### config.mk
export PLATFORM = asap7
export DESIGN_NAME = adder_cmd_sequencer
export DESIGN_NICKNAME = d
export VERILOG_FILES = /design/src/rtl/adder_cmd_sequencer.sv
export SDC_FILE = /design/constraint.sdc
export NUM_CORES = 1
export LEC_CHECK = 0
export CORE_UTILIZATION = 63
export CORNER = WC
export DETAILED_ROUTE_END_ITERATION = 8
export DONT_BUFFER_PORTS = 1
export PLACE_DENSITY = 0.78
export SLEW_MARGIN = 40
export SYNTH_ARGS = -nofsm -noshare
export SYNTH_HDL_FRONTEND = slang
export SYNTH_SLANG_ARGS = --single-unit
### constraint.sdc
# times in ps, capacitances in fF
create_clock -name i_clk -period 635 [get_ports i_clk]
set_input_delay 127 -clock i_clk [delete_from_list [all_inputs] [get_ports i_clk]]
set_output_delay 127 -clock i_clk [all_outputs]
set_load 1 [all_outputs]
### src/rtl/adder_cmd_sequencer.sv
// rtl/adder_cmd_sequencer.sv - UART byte-stream sequencer for the shared adder bank
// Optional inter-byte timeout in the LOAD states: define ADDSEQ_TIMEOUT_EN.
module adder_cmd_sequencer #(
  parameter int W       = 64,
  parameter int ADD_LAT = 2,
  parameter int TO_CYC  = 100000
) (
  input  logic         i_clk,
  input  logic         i_rst,
  input  logic         i_rx_valid,
  input  logic [7:0]   i_rx_data,
  input  logic         i_tx_ready,
  output logic         o_tx_valid,
  output logic [7:0]   o_tx_data,
  output logic [1:0]   o_op_sel,
  output logic [W-1:0] o_op_a,
  output logic [W-1:0] o_op_b,
  output logic         o_op_start,
  input  logic [W:0]   i_sum_in,
  output logic         o_busy,
  output logic         o_overrun
);

  localparam int NB_OP = W / 8;
  localparam int NB_TX = (W + 8) / 8;
  localparam int IW    = (NB_TX > 1) ? $clog2(NB_TX) : 1;
  localparam int LW    = $clog2(ADD_LAT + 1);
  localparam int PADW  = 8 * NB_TX - (W + 1);

  localparam logic [IW-1:0] IDX_LAST_OP = IW'(NB_OP - 1);
  localparam logic [IW-1:0] IDX_LAST_TX = IW'(NB_TX - 1);
  localparam logic [LW-1:0] LAT_END     = LW'(ADD_LAT);
  localparam logic [7:0]    ERR_BYTE    = 8'hEE;

  typedef enum logic [2:0] {
    S_IDLE,
    S_LOAD_A,
    S_LOAD_B,
    S_EXEC,
    S_SEND,
    S_SEND_ERR
  } state_t;

  state_t         r_state;
  logic [IW-1:0]  r_idx;
  logic [LW-1:0]  r_lat;
  logic [1:0]     r_op_sel;
  logic [W-1:0]   r_op_a;
  logic [W-1:0]   r_op_b;
  logic [W:0]     r_result;
  logic           r_tx_valid;
  logic [7:0]     r_tx_data;
  logic           r_op_start;
  logic           r_overrun;

  state_t         w_state_nx;
  logic [IW-1:0]  w_idx_nx;
  logic [LW-1:0]  w_lat_nx;
  logic [1:0]     w_op_sel_nx;
  logic [W-1:0]   w_op_a_nx;
  logic [W-1:0]   w_op_b_nx;
  logic [W:0]     w_result_nx;
  logic           w_tx_valid_nx;
  logic [7:0]     w_tx_data_nx;
  logic           w_op_start_nx;
  logic           w_overrun_nx;

  logic [IW-1:0]       w_idx_inc;
  logic [8*NB_TX-1:0]  w_res_pad;
  logic                w_tx_fire;
  logic                w_opcode_ok;

  assign w_idx_inc   = r_idx + IW'(1);
  assign w_res_pad   = {{PADW{1'b0}}, r_result};
  assign w_tx_fire   = r_tx_valid && i_tx_ready;
  assign w_opcode_ok = (i_rx_data[7:2] == 6'd0) && (i_rx_data[1:0] != 2'b11);

`ifdef ADDSEQ_TIMEOUT_EN
  localparam int TOW = (TO_CYC > 1) ? $clog2(TO_CYC) : 1;
  localparam logic [TOW-1:0] TO_END = TOW'(TO_CYC - 1);
  logic [TOW-1:0] r_to_cnt;
  logic [TOW-1:0] w_to_nx;
`endif

  always_comb begin
    w_state_nx    = r_state;
    w_idx_nx      = r_idx;
    w_lat_nx      = r_lat;
    w_op_sel_nx   = r_op_sel;
    w_op_a_nx     = r_op_a;
    w_op_b_nx     = r_op_b;
    w_result_nx   = r_result;
    w_tx_valid_nx = r_tx_valid;
    w_tx_data_nx  = r_tx_data;
    w_op_start_nx = 1'b0;
    w_overrun_nx  = 1'b0;

    case (r_state)
      S_IDLE: begin
        if (i_rx_valid) begin
          if (w_opcode_ok) begin
            w_op_sel_nx = i_rx_data[1:0];
            w_idx_nx    = '0;
            w_state_nx  = S_LOAD_A;
          end else begin
            w_tx_valid_nx = 1'b1;
            w_tx_data_nx  = ERR_BYTE;
            w_state_nx    = S_SEND_ERR;
          end
        end
      end
      S_LOAD_A: begin
        if (i_rx_valid) begin
          for (int k = 0; k < NB_OP; k++)
            if (r_idx == IW'(k)) w_op_a_nx[8*k +: 8] = i_rx_data;
          if (r_idx == IDX_LAST_OP) begin
            w_idx_nx   = '0;
            w_state_nx = S_LOAD_B;
          end else begin
            w_idx_nx = w_idx_inc;
          end
        end
      end
      S_LOAD_B: begin
        if (i_rx_valid) begin
          for (int k = 0; k < NB_OP; k++)
            if (r_idx == IW'(k)) w_op_b_nx[8*k +: 8] = i_rx_data;
          if (r_idx == IDX_LAST_OP) begin
            w_idx_nx      = '0;
            w_lat_nx      = '0;
            w_op_start_nx = 1'b1;
            w_state_nx    = S_EXEC;
          end else begin
            w_idx_nx = w_idx_inc;
          end
        end
      end
      S_EXEC: begin
        w_overrun_nx = i_rx_valid;
        // Byte 0 comes straight from sum_in since the result register loads on this same edge.
        if (r_lat == LAT_END) begin
          w_result_nx   = i_sum_in;
          w_idx_nx      = '0;
          w_tx_valid_nx = 1'b1;
          w_tx_data_nx  = i_sum_in[7:0];
          w_state_nx    = S_SEND;
        end else begin
          w_lat_nx = r_lat + LW'(1);
        end
      end
      S_SEND: begin
        w_overrun_nx = i_rx_valid;
        if (w_tx_fire) begin
          if (r_idx == IDX_LAST_TX) begin
            w_tx_valid_nx = 1'b0;
            w_idx_nx      = '0;
            w_state_nx    = S_IDLE;
          end else begin
            w_idx_nx = w_idx_inc;
            for (int k = 0; k < NB_TX; k++)
              if (w_idx_inc == IW'(k)) w_tx_data_nx = w_res_pad[8*k +: 8];
          end
        end
      end
      S_SEND_ERR: begin
        w_overrun_nx = i_rx_valid;
        if (w_tx_fire) begin
          w_tx_valid_nx = 1'b0;
          w_state_nx    = S_IDLE;
        end
      end
      default: begin
        w_tx_valid_nx = 1'b0;
        w_state_nx    = S_IDLE;
      end
    endcase

`ifdef ADDSEQ_TIMEOUT_EN
    w_to_nx = '0;
    if ((r_state == S_LOAD_A || r_state == S_LOAD_B) && !i_rx_valid) begin
      if (r_to_cnt == TO_END) begin
        w_idx_nx      = '0;
        w_tx_valid_nx = 1'b1;
        w_tx_data_nx  = ERR_BYTE;
        w_state_nx    = S_SEND_ERR;
      end else begin
        w_to_nx = r_to_cnt + TOW'(1);
      end
    end
`endif
  end

  always_ff @(posedge i_clk or negedge i_rst) begin
    if (!i_rst) begin
      r_state    <= S_IDLE;
      r_idx      <= '0;
      r_lat      <= '0;
      r_op_sel   <= '0;
      r_op_a     <= '0;
      r_op_b     <= '0;
      r_result   <= '0;
      r_tx_valid <= 1'b0;
      r_tx_data  <= '0;
      r_op_start <= 1'b0;
      r_overrun  <= 1'b0;
    end else begin
      r_state    <= w_state_nx;
      r_idx      <= w_idx_nx;
      r_lat      <= w_lat_nx;
      r_op_sel   <= w_op_sel_nx;
      r_op_a     <= w_op_a_nx;
      r_op_b     <= w_op_b_nx;
      r_result   <= w_result_nx;
      r_tx_valid <= w_tx_valid_nx;
      r_tx_data  <= w_tx_data_nx;
      r_op_start <= w_op_start_nx;
      r_overrun  <= w_overrun_nx;
    end
  end

`ifdef ADDSEQ_TIMEOUT_EN
  always_ff @(posedge i_clk or negedge i_rst) begin
    if (!i_rst) r_to_cnt <= '0;
    else        r_to_cnt <= w_to_nx;
  end
`endif

  assign o_tx_valid = r_tx_valid;
  assign o_tx_data  = r_tx_data;
  assign o_op_sel   = r_op_sel;
  assign o_op_a     = r_op_a;
  assign o_op_b     = r_op_b;
  assign o_op_start = r_op_start;
  assign o_busy     = (r_state != S_IDLE);
  assign o_overrun  = r_overrun;

endmodule

==> results of run 1 <==
## critical path: cells and delay by family, from the launching register on
kind,cells,cell delay [ps]
and+or+nand+nor,3,103
AOI/OAI and AO/OA,1,34
buffers and inverters,5,251
DFF,1,127
## where the power goes
part | leakage, nW | switching [W] | internal [W]
Sequential | 522 | 0.0000350 | 0.000325
Clock | 120 | 0.000104 | 0.000150
Combinational | 1100 | 0.000181 | 0.000162
Total | 1750 | 0.000320 | 0.000637
## state kept, by name, indices dropped and copies added (netlist names)
name,flops
o_op_b,64
o_op_sel,2
r_result,65
o_op_start,1
o_overrun,1
r_state,3
o_tx_data,8
r_idx,4
r_lat,2
o_tx_valid,1
o_op_a,64
## area by class of cell
class                   count  area [sq um]  share of cell area
flip-flops and latches    215          81.5               0.469
multi-input cells         597          56.8               0.327
tie cells                 215          9.40              0.0542
repair buffers            100          9.21              0.0531
inverters                 157          6.88              0.0396
clock buffers              41          6.44              0.0371
well taps                 112          3.27              0.0188
clock inverters             1        0.0729            0.000420
## per-layer routing
layer	part of all wire	global-route usage	up-vias
M1	-	-	3707
M2	0.30	0.288	5714
M3	0.50	0.266	941
M4	0.16	0.0502	155
M5	0.038	0.0273	0
M6	0	0	0
M7	0	0	-
## worst paths after layout
kind / to / slack, ps / startpoint / cells past startpoint
max in group asynchronous: o_op_b[34] / 488 / i_rst / 3
hold / removal: r_result[14] / 10 / i_rst / 2
hold reg to reg: r_result[4] / 85 / r_result[4] / 1
min in group i_clk: r_result[64] / 14 / i_sum_in[64] / 2
setup / recovery: o_op_a[15] / 85 / r_state[0] / 9
setup reg to reg: o_op_a[15] / 85 / r_state[0] / 9
## logic make-up after synthesis
kind of cell	synth area share
AOI/OAI and AO/OA	0.227
and+or+nand+nor	0.150
DFF	0.542
other	0.000291
buffers and inverters	0.0800
xor gates and xnor gates	0.00107
## through the flow
stage                util  std cells  total power [W]  setup slack (ps)
global placement    0.682       1306         0.000685               125
CTS                 0.738       1433         0.000957              87.5
global route        0.746       1438         0.000991              63.1
floorplan               -       1247         0.000658               136
finish              0.746       1438         0.000959              84.9
detailed placement  0.687       1317         0.000690              95.5
## synth_stat cells, types with 6 or more instances
master       number  area (sq um)
NAND2x1          26          2.27
AOI211x1          7          1.22
DFFASRHQNx1     215          81.5
OR3x1            19          1.66
AO221x1          15          2.19
INVx1           156          6.82
AO22x1            6         0.787
AO21x1          215          18.8
NOR2x1          154          13.5
OA21x2           64          6.53
OA211x2          17          1.98
AND2x2           19          1.66
BUFx2            43          3.13
AOI21x1          11          1.28
AND3x1           13          1.14
BUFx3            17          1.49
==> results.py, run 1 <==
metrics = {
    "timing": {
        "relSlewSlack": 0.338,
        "finClkSkew_ps": 11.1,
        "finalHoldViolations": 0,
        "drv_slew": 0,
        "worst_pin_slew_ps": 212,
        "holdWs_ps": 9.56,
        "finalCriticalPeriod_ps": 550,
        "fmax_mhz": 1820,
        "finalCritPeriodShare": 0.866,
        "rsz0062_at_grt": "false",
        "fin_setup_tns_ps": 0,
        "final-setup-viol-count": 0,
    },
    "yosys": {
        "yosysSeqAreaShare": 0.542,
        "async_flop_share": 1.00,
        "avgSynthCellArea_sq_um": 0.146,
        "netlist_area_sq_um": 150,
        "synth-seq-cells": 215,
        "synth_warnings": 1,
        "syn_inst": 1033,
        "yosys.cell_types.count": 37,
        "synth_ff_type": "DFFASRHQNx1",
    },
    "detailed_routing": {
        "drt_first_pass_iters": 4,
        "m4_length_microns": 533,
        "wl_m3_microns": 1670,
        "final_antenna_net_count": 0,
        "wirelength_microns": 3340,
        "vias_per_cell": 7.31,
        "vias": 10500,
        "first_iter_violations": 413,
        "drt-m2-wl_microns": 1010,
        "wl_per_cell_microns": 2.32,
        "drc": 0,
    },
    "setup_path": {
        "crit_path_top_delay_cell": "DFFASRHQNx1",
        "path_max_fanout": 22,
        "path_cells": "INVx1, AND4x1, BUFx2, NAND3x1, BUFx3, BUFx3, BUFx3, NAND2x1, OA21x2",
        "crit_required_ps": 744,
        "cp_common_cell": "BUFx3",
        "cp-start-kind": "flip-flop",
        "crit_type": "flip-flop to flip-flop",
        "slowest_delay_ps": 127,
        "end_kind": "flip-flop",
        "worst_ep_arrival_time_ps": 659,
    },
    "final_layout": {
        "final_cell_area_sq_um": 174,
        "drive_gt1_frac": 0.191,
        "nets": 1389,
        "final_cell_mix": "215 x AO21x1, 215 x DFFASRHQNx1, 215 x TIEHIx1",
        "num-fill-cells": 1170,
        "antennaDiodeCount": 0,
        "area_growth_pct": 15.4,
    },
    "cts": {
        "cts_hold_buf": 74,
        "clk_latency_ps": 141,
        "clk_pin_slew_ps": 23,
        "cts_max_level": 1,
        "clockBufferDepth": 3,
        "cts.sinks": 215,
        "numCtsBuffers": 26,
        "tritoncts": "built",
        "cts_setup_buffers": 0,
        "clock_tree.root_cell": "BUFx4",
    },
    "place": {
        "gp_congestion": 0.577,
        "hpwl_microns": 2240,
        "dpl-instance-area_sq_um": 160,
        "numPortBuffers": 0,
    },
    "floorplan": {
        "coreArea_sq_um": 233,
        "dieArea_sq_um": 305,
        "fp.dieW_microns": 17.5,
        "ioPinCount": 219,
        "rows": 56,
        "initial_core_util": 0.646,
        "fp.dieH_microns": 17.5,
    },
    "run_status": {
        "status": "finished clean",
    },
    "grt": {
        "grt_max_degree": 216,
        "first_global_vias": 9331,
        "grt_pass1_wl_microns": 5030,
        "grt_remaining_overflow": 0,
        "grtUsageTotal": 0.128,
    },
    "pwr": {
        "power.density_mw_per_mm2": 5520,
        "leakage_nw": 1750,
        "irDropWorstVdd_mv": 2.76,
    },
    "run": {
        "cap_viol_max_count": 0,
    },
    "worst_hold_path": {
        "hp-class": "input pin to async pin",
    },
}
No activity file was read; power rests on OpenSTA's default activity.
==> run 2: changes to the inputs <==
--- a/config.mk
+++ b/config.mk
@@ -5,10 +5,12 @@
 export SDC_FILE = /design/constraint.sdc
 export NUM_CORES = 1
 export LEC_CHECK = 0
+export ABC_AREA = 1
 export CORE_UTILIZATION = 63
 export CORNER = WC
 export DETAILED_ROUTE_END_ITERATION = 8
 export DONT_BUFFER_PORTS = 1
+export MAX_ROUTING_LAYER = M5
 export PLACE_DENSITY = 0.78
 export SLEW_MARGIN = 40
 export SYNTH_ARGS = -nofsm -noshare
==> results.py, run 2 <==
metrics = {
    "place": {
        "hpwl_microns": 2330,
        "numPortBuffers": 0,
        "place_inst": 1393,
        "gp_congestion": 0.595,
        "dpl-instance-area_sq_um": 163,
    },
    "detailed_routing": {
        "wl_per_cell_microns": 2.17,
        "final_antenna_net_count": 0,
        "drc": 0,
        "wirelength_microns": 3320,
        "drt_first_pass_iters": 3,
        "vias_per_cell": 6.85,
        "vias": 10500,
        "first_iter_violations": 359,
    },
    "final_layout": {
        "top_register": "r_result",
        "nets": 1475,
        "antennaDiodeCount": 0,
        "final_cell_area_sq_um": 179,
        "multiInputGateArea_sq_um": 57.1,
        "area_growth_pct": 17.2,
        "seqCellArea_sq_um": 81.5,
        "stdcell_count": 1529,
        "drive_gt1_frac": 0.164,
        "final_common_cell": "NOR2x1",
        "final_cell_mix": "224 x NOR2x1, 222 x AO21x1, 215 x DFFASRHQNx1, 215 x TIEHIx1, 185 x INVx1",
        "fin_util": 0.751,
        "num-fill-cells": 1194,
        "largest_reg_flops": 65,
    },
    "grt": {
        "grtUsageTotal": 0.165,
        "grt_pass1_wl_microns": 5030,
        "grt_remaining_overflow": 0,
        "grt_max_degree": 216,
        "first_global_vias": 9453,
    },
    "cts": {
        "clockBufferDepth": 3,
        "cts_max_level": 1,
        "clk_pin_slew_ps": 23,
        "clock_tree.root_cell": "BUFx4",
        "numCtsBuffers": 26,
        "tritoncts": "built",
        "clk_latency_ps": 142,
        "cts.sinks": 215,
    },
    "pwr": {
        "irDropWorstVdd_mv": 3.63,
        "leakage_nw": 1740,
        "power.density_mw_per_mm2": 7800,
        "power.total_w": 0.00140,
    },
    "setup_path": {
        "worst_ep_arrival_time_ps": 668,
        "r2r-start": "r_idx[3]",
        "reg2reg_depth": 8,
        "crit_end": "o_op_b[47]",
        "crit_type": "flip-flop to flip-flop",
        "reg2reg_to": "o_op_b[47]",
        "end_kind": "flip-flop",
        "crit_required_ps": 741,
        "rrSetupSlack_ps": 73,
        "cp-start-kind": "flip-flop",
        "path_max_fanout": 11,
        "startpoint": "r_idx[3]",
    },
    "yosys": {
        "synth_comb_area_leader": "compound AO/OA/AOI/OAI gates",
        "yosys-top-cells-area": "DFFASRHQNx1 53%, NOR2x1 13%, AO21x1 13%",
        "avgSynthCellArea_sq_um": 0.140,
        "yosys.cell_types.count": 29,
        "synth_warnings": 1,
        "async_flop_share": 1.00,
        "synthTopCellsByCount": "224 x NOR2x1, 222 x AO21x1, 215 x DFFASRHQNx1",
        "yosys.area_share.simple": 0.178,
        "syn_inst": 1093,
        "synth-compound-area-share": 0.195,
        "synth_ff_type": "DFFASRHQNx1",
        "synth_xor_area_frac": 0,
        "synth.most_common_cell": "NOR2x1",
        "synth-adder-area-share": 0,
        "synth_area_leader_cell": "DFFASRHQNx1",
        "synthDominantCellAreaShare": 0.533,
        "synth-seq-cells": 215,
        "yosysSeqAreaShare": 0.533,
        "netlist_area_sq_um": 153,
    },
    "floorplan": {
        "ioPinCount": 219,
        "rows": 57,
        "initial_core_util": 0.641,
        "fp.dieH_microns": 17.6,
        "dieArea_sq_um": 309,
        "coreArea_sq_um": 239,
        "fp.dieW_microns": 17.6,
    },
    "run_status": {
        "status": "finished clean",
    },
    "timing": {
        "fin_setup_tns_ps": 0,
        "fmax_mhz": 1780,
        "finalCriticalPeriod_ps": 562,
        "rsz0062_at_grt": "false",
        "relSlewSlack": 0.458,
        "finClkSkew_ps": 11.3,
        "finalHoldViolations": 0,
        "worst_pin_slew_ps": 173,
        "drv_slew": 0,
        "final-setup-viol-count": 0,
        "finalCritPeriodShare": 0.885,
    },
    "run": {
        "cap_viol_max_count": 0,
    },
    "worst_hold_path": {
        "hp-class": "input pin to async pin",
    },
}
run 2: cell types whose count changed in the layout (fill, tap and decap cells not counted), sizes merged, moves of 13 or more:
cell   delta
OA211    -17
BUF      +31
AOI21    +28
NAND2    -13
OAI21    +17
AO221    -15
OA21     -38
NOR2     +73
INV      +35
AND3     +16
run 2: per-stage QoR:
stage          hold WS (ps)  setup slack [ps]
2_1_floorplan          83.5               181
3_3_place_gp           94.1              94.8
6_report               8.78              72.9
3_5_place_dp           92.8              84.2
5_1_grt               0.371              54.3
4_1_cts                5.18              74.8
run 2: logic make-up (layout without fill, tap and decap cells):
kind of cell,Yosys count,in the layout
other cells,1,215
buf+inv,258,366
simple gates,306,306
flops,215,215
compound gates,313,313
run 2: timing repair:
item / 4_1_cts / 5_1_grt
hold buffers: 75 / 8
setup buffers: 0 / 0
endpoints found under the hold margin: 365 / 70
run 2: layout make-up:
| class | instances | area share |
|---|---|---|
| tie | 215 | 0.0525 |
| tap | 114 | 0.0186 |
| clock inverter | 2 | 0.00236 |
| sequential | 215 | 0.455 |
| inverter | 192 | 0.0478 |
| timing repair buffer | 129 | 0.0687 |
| clock buffer | 43 | 0.0360 |
| multi-input combinational | 619 | 0.319 |
run 2: critical path: stages, from the launching register on:
cell and delay, ps:
DFFASRHQNx1 128, INVx1 31, NOR2x1 46, INVx1 28, NOR2x1 73, AND3x1 87
BUFx3 51, BUFx3 41, AO21x1 35
run 2: power by group:
part / total, W / internal, W / leakage (nW) / switching (W)
logic: 0.000557 / 0.000254 / 1110 / 0.000302
clock network: 0.000258 / 0.000150 / 121 / 0.000108
registers: 0.000581 / 0.000487 / 511 / 0.0000932
run 2: how the worst min path moves through the flow:
stage | start | endpoint | slack (ps) | depth (start not counted)
CTS | i_rx_data[5] | o_op_b[61] | 5 | 2
floorplan | o_tx_valid | o_tx_valid | 84 | 1
global placement | o_tx_valid | o_tx_valid | 94 | 1
detailed placement | o_tx_valid | o_tx_valid | 93 | 1
finish | i_rst | r_result[59] | 9 | 2
global route | i_rx_data[7] | o_op_b[63] | 0.4 | 2
run 2: per-layer routing:
layer	vias up	routed length [microns]	track usage
M5	0	159	0.0348
M4	160	469	0.0403
M3	815	1620	0.260
M7	-	0	-
M1	3797	-	-
M6	0	0	-
M2	5699	1070	0.289
==> run 3: changes to the inputs <==
--- a/config.mk
+++ b/config.mk
@@ -5,7 +5,6 @@
 export SDC_FILE = /design/constraint.sdc
 export NUM_CORES = 1
 export LEC_CHECK = 0
-export ABC_AREA = 1
 export CORE_UTILIZATION = 63
 export CORNER = WC
 export DETAILED_ROUTE_END_ITERATION = 8
==> results.py, run 3 (synthesis gave the netlist of run 1 again) <==
metrics = {
    "run_status": {
        "status": "finished clean",
    },
    "timing": {
        "finalCriticalPeriod_ps": 554,
        "relSlewSlack": 0.529,
        "worst_slack_ps": 80.8,
        "fin_setup_tns_ps": 0,
        "worst_pin_slew_ps": 151,
        "drv_slew": 0,
        "fmax_mhz": 1800,
        "rsz0062_at_grt": "false",
        "finalHoldViolations": 0,
        "finalCritPeriodShare": 0.873,
        "finClkSkew_ps": 12.1,
        "final-setup-viol-count": 0,
    },
    "pwr": {
        "combPwrFrac": 0.353,
        "power.density_mw_per_mm2": 5610,
        "swShare": 0.332,
        "power_frac_seq": 0.368,
        "leakage_nw": 1770,
        "net-switching-power_w": 0.000325,
        "irDropWorstVdd_mv": 2.72,
        "intPower_w": 0.000653,
        "p_clk_frac": 0.280,
    },
    "detailed_routing": {
        "wl_per_cell_microns": 2.31,
        "first_iter_violations": 337,
        "vias_per_cell": 7.29,
        "drc": 0,
        "drt_first_pass_iters": 4,
        "final_antenna_net_count": 0,
        "wirelength_microns": 3340,
        "vias": 10500,
    },
    "setup_path": {
        "r2r-start": "r_state[0]",
        "path_max_fanout": 22,
        "crit_type": "flip-flop to flip-flop",
        "slowest_delay_ps": 127,
        "startpoint": "r_state[0]",
        "reg2reg_to": "o_op_a[12]",
        "rrSetupSlack_ps": 81,
        "crit_required_ps": 740,
        "crit_path_top_delay_cell": "DFFASRHQNx1",
        "cp-start-kind": "flip-flop",
        "cp_common_cell": "BUFx3",
        "end_kind": "flip-flop",
        "reg2reg_depth": 9,
        "crit_end": "o_op_a[12]",
        "worst_ep_arrival_time_ps": 660,
        "path_cells": "INVx1, AND4x1, BUFx2, NAND3x1, BUFx3, BUFx3, BUFx3, NAND2x1, OA21x2",
    },
    "place": {
        "hpwl_microns": 2220,
        "dp_slack_ps": 95.6,
        "gp_congestion": 0.623,
        "numPortBuffers": 0,
        "place_inst": 1317,
    },
    "grt": {
        "first_global_vias": 9149,
        "grt_max_degree": 216,
        "grt_remaining_overflow": 0,
        "grt_pass1_wl_microns": 5000,
        "grtUsageTotal": 0.166,
    },
    "floorplan": {
        "initial_core_util": 0.646,
        "rows": 56,
        "fp.dieH_microns": 17.5,
        "fp.dieW_microns": 17.5,
        "dieArea_sq_um": 305,
        "ioPinCount": 219,
        "coreArea_sq_um": 233,
    },
    "cts": {
        "numCtsBuffers": 26,
        "cts.sinks": 215,
        "clock_tree.root_cell": "BUFx4",
        "tritoncts": "built",
        "clk_pin_slew_ps": 23,
        "clk_latency_ps": 142,
        "cts_setup_buffers": 0,
        "clockBufferDepth": 3,
        "cts_max_level": 1,
    },
    "worst_hold_path": {
        "hp-class": "input pin to async pin",
    },
    "final_layout": {
        "area_growth_pct": 16.0,
        "num-fill-cells": 1127,
        "top_register": "r_result",
        "final_cell_mix": "215 x AO21x1, 215 x DFFASRHQNx1, 215 x TIEHIx1",
        "antennaDiodeCount": 0,
        "largest_reg_flops": 65,
        "nets": 1389,
        "stdcell_count": 1443,
        "drive_gt1_frac": 0.194,
        "fin_util": 0.750,
    },
    "run": {
        "cap_viol_max_count": 0,
    },
}
==> run 3: repair_timing <==
item / CTS / global route
hold buffers: 74 / 1
endpoints found under the hold margin: 409 / 66
setup endpoints to repair: 0 / 0
==> run 3: worst min-delay path by stage <==
stage	from	end	cells after the start
global route	i_sum_in[53]	r_result[53]	2
floorplan	r_result[4]	r_result[4]	1
detailed placement	r_result[4]	r_result[4]	1
CTS	i_sum_in[64]	r_result[64]	2
finish	i_rst	r_result[14]	2
global placement	r_result[4]	r_result[4]	1
==> run 3: routing by layer <==
| layer | GRT usage | wire (microns) |
|---|---|---|
| M5 | 0.0340 | 158 |
| M2 | 0.302 | 1060 |
| M3 | 0.250 | 1590 |
| M6 | - | 0 |
| M4 | 0.0434 | 533 |
| M7 | - | 0 |
==> run 3: through the flow <==
| stage | hold WS, ps | power (W) | cell area (sq um) |
|---|---|---|---|
| floorplan | 79.5 | 0.000658 | 160 |
| global placement | 84.4 | 0.000685 | 159 |
| detailed placement | 86.5 | 0.000689 | 160 |
| CTS | 10.4 | 0.000976 | 172 |
| global route | 4.36 | 0.00101 | 174 |
| finish | 12.7 | 0.000979 | 174 |
==> run 3: critical path: cells and delay by family, from the launching register on <==
kind | cells | cell delay (ps)
compound gates | 1 | 34
buf+inv | 5 | 250
flops | 1 | 127
simple gates | 3 | 104
==> run 3: area by class of cell <==
class / count / area (sq um) / share of cell area
tap: 112 / 3.27 / 0.0187
tie: 215 / 9.40 / 0.0539
multi-input combinational: 597 / 56.8 / 0.326
clock buffer: 46 / 7.13 / 0.0409
sequential: 215 / 81.5 / 0.467
clock inverter: 1 / 0.0729 / 0.000418
inverter: 157 / 6.88 / 0.0394
timing repair buffer: 100 / 9.39 / 0.0538
==> run 3: power groups by stage <==
stage	Sequential, W	Clock [W]	Combinational [W]
after floorplan	0.000356	0	0.000302
after global placement	0.000365	0	0.000320
after detailed placement	0.000365	0	0.000324
after CTS	0.000360	0.000274	0.000341
final	0.000360	0.000274	0.000345
after global routing	0.000363	0.000286	0.000361
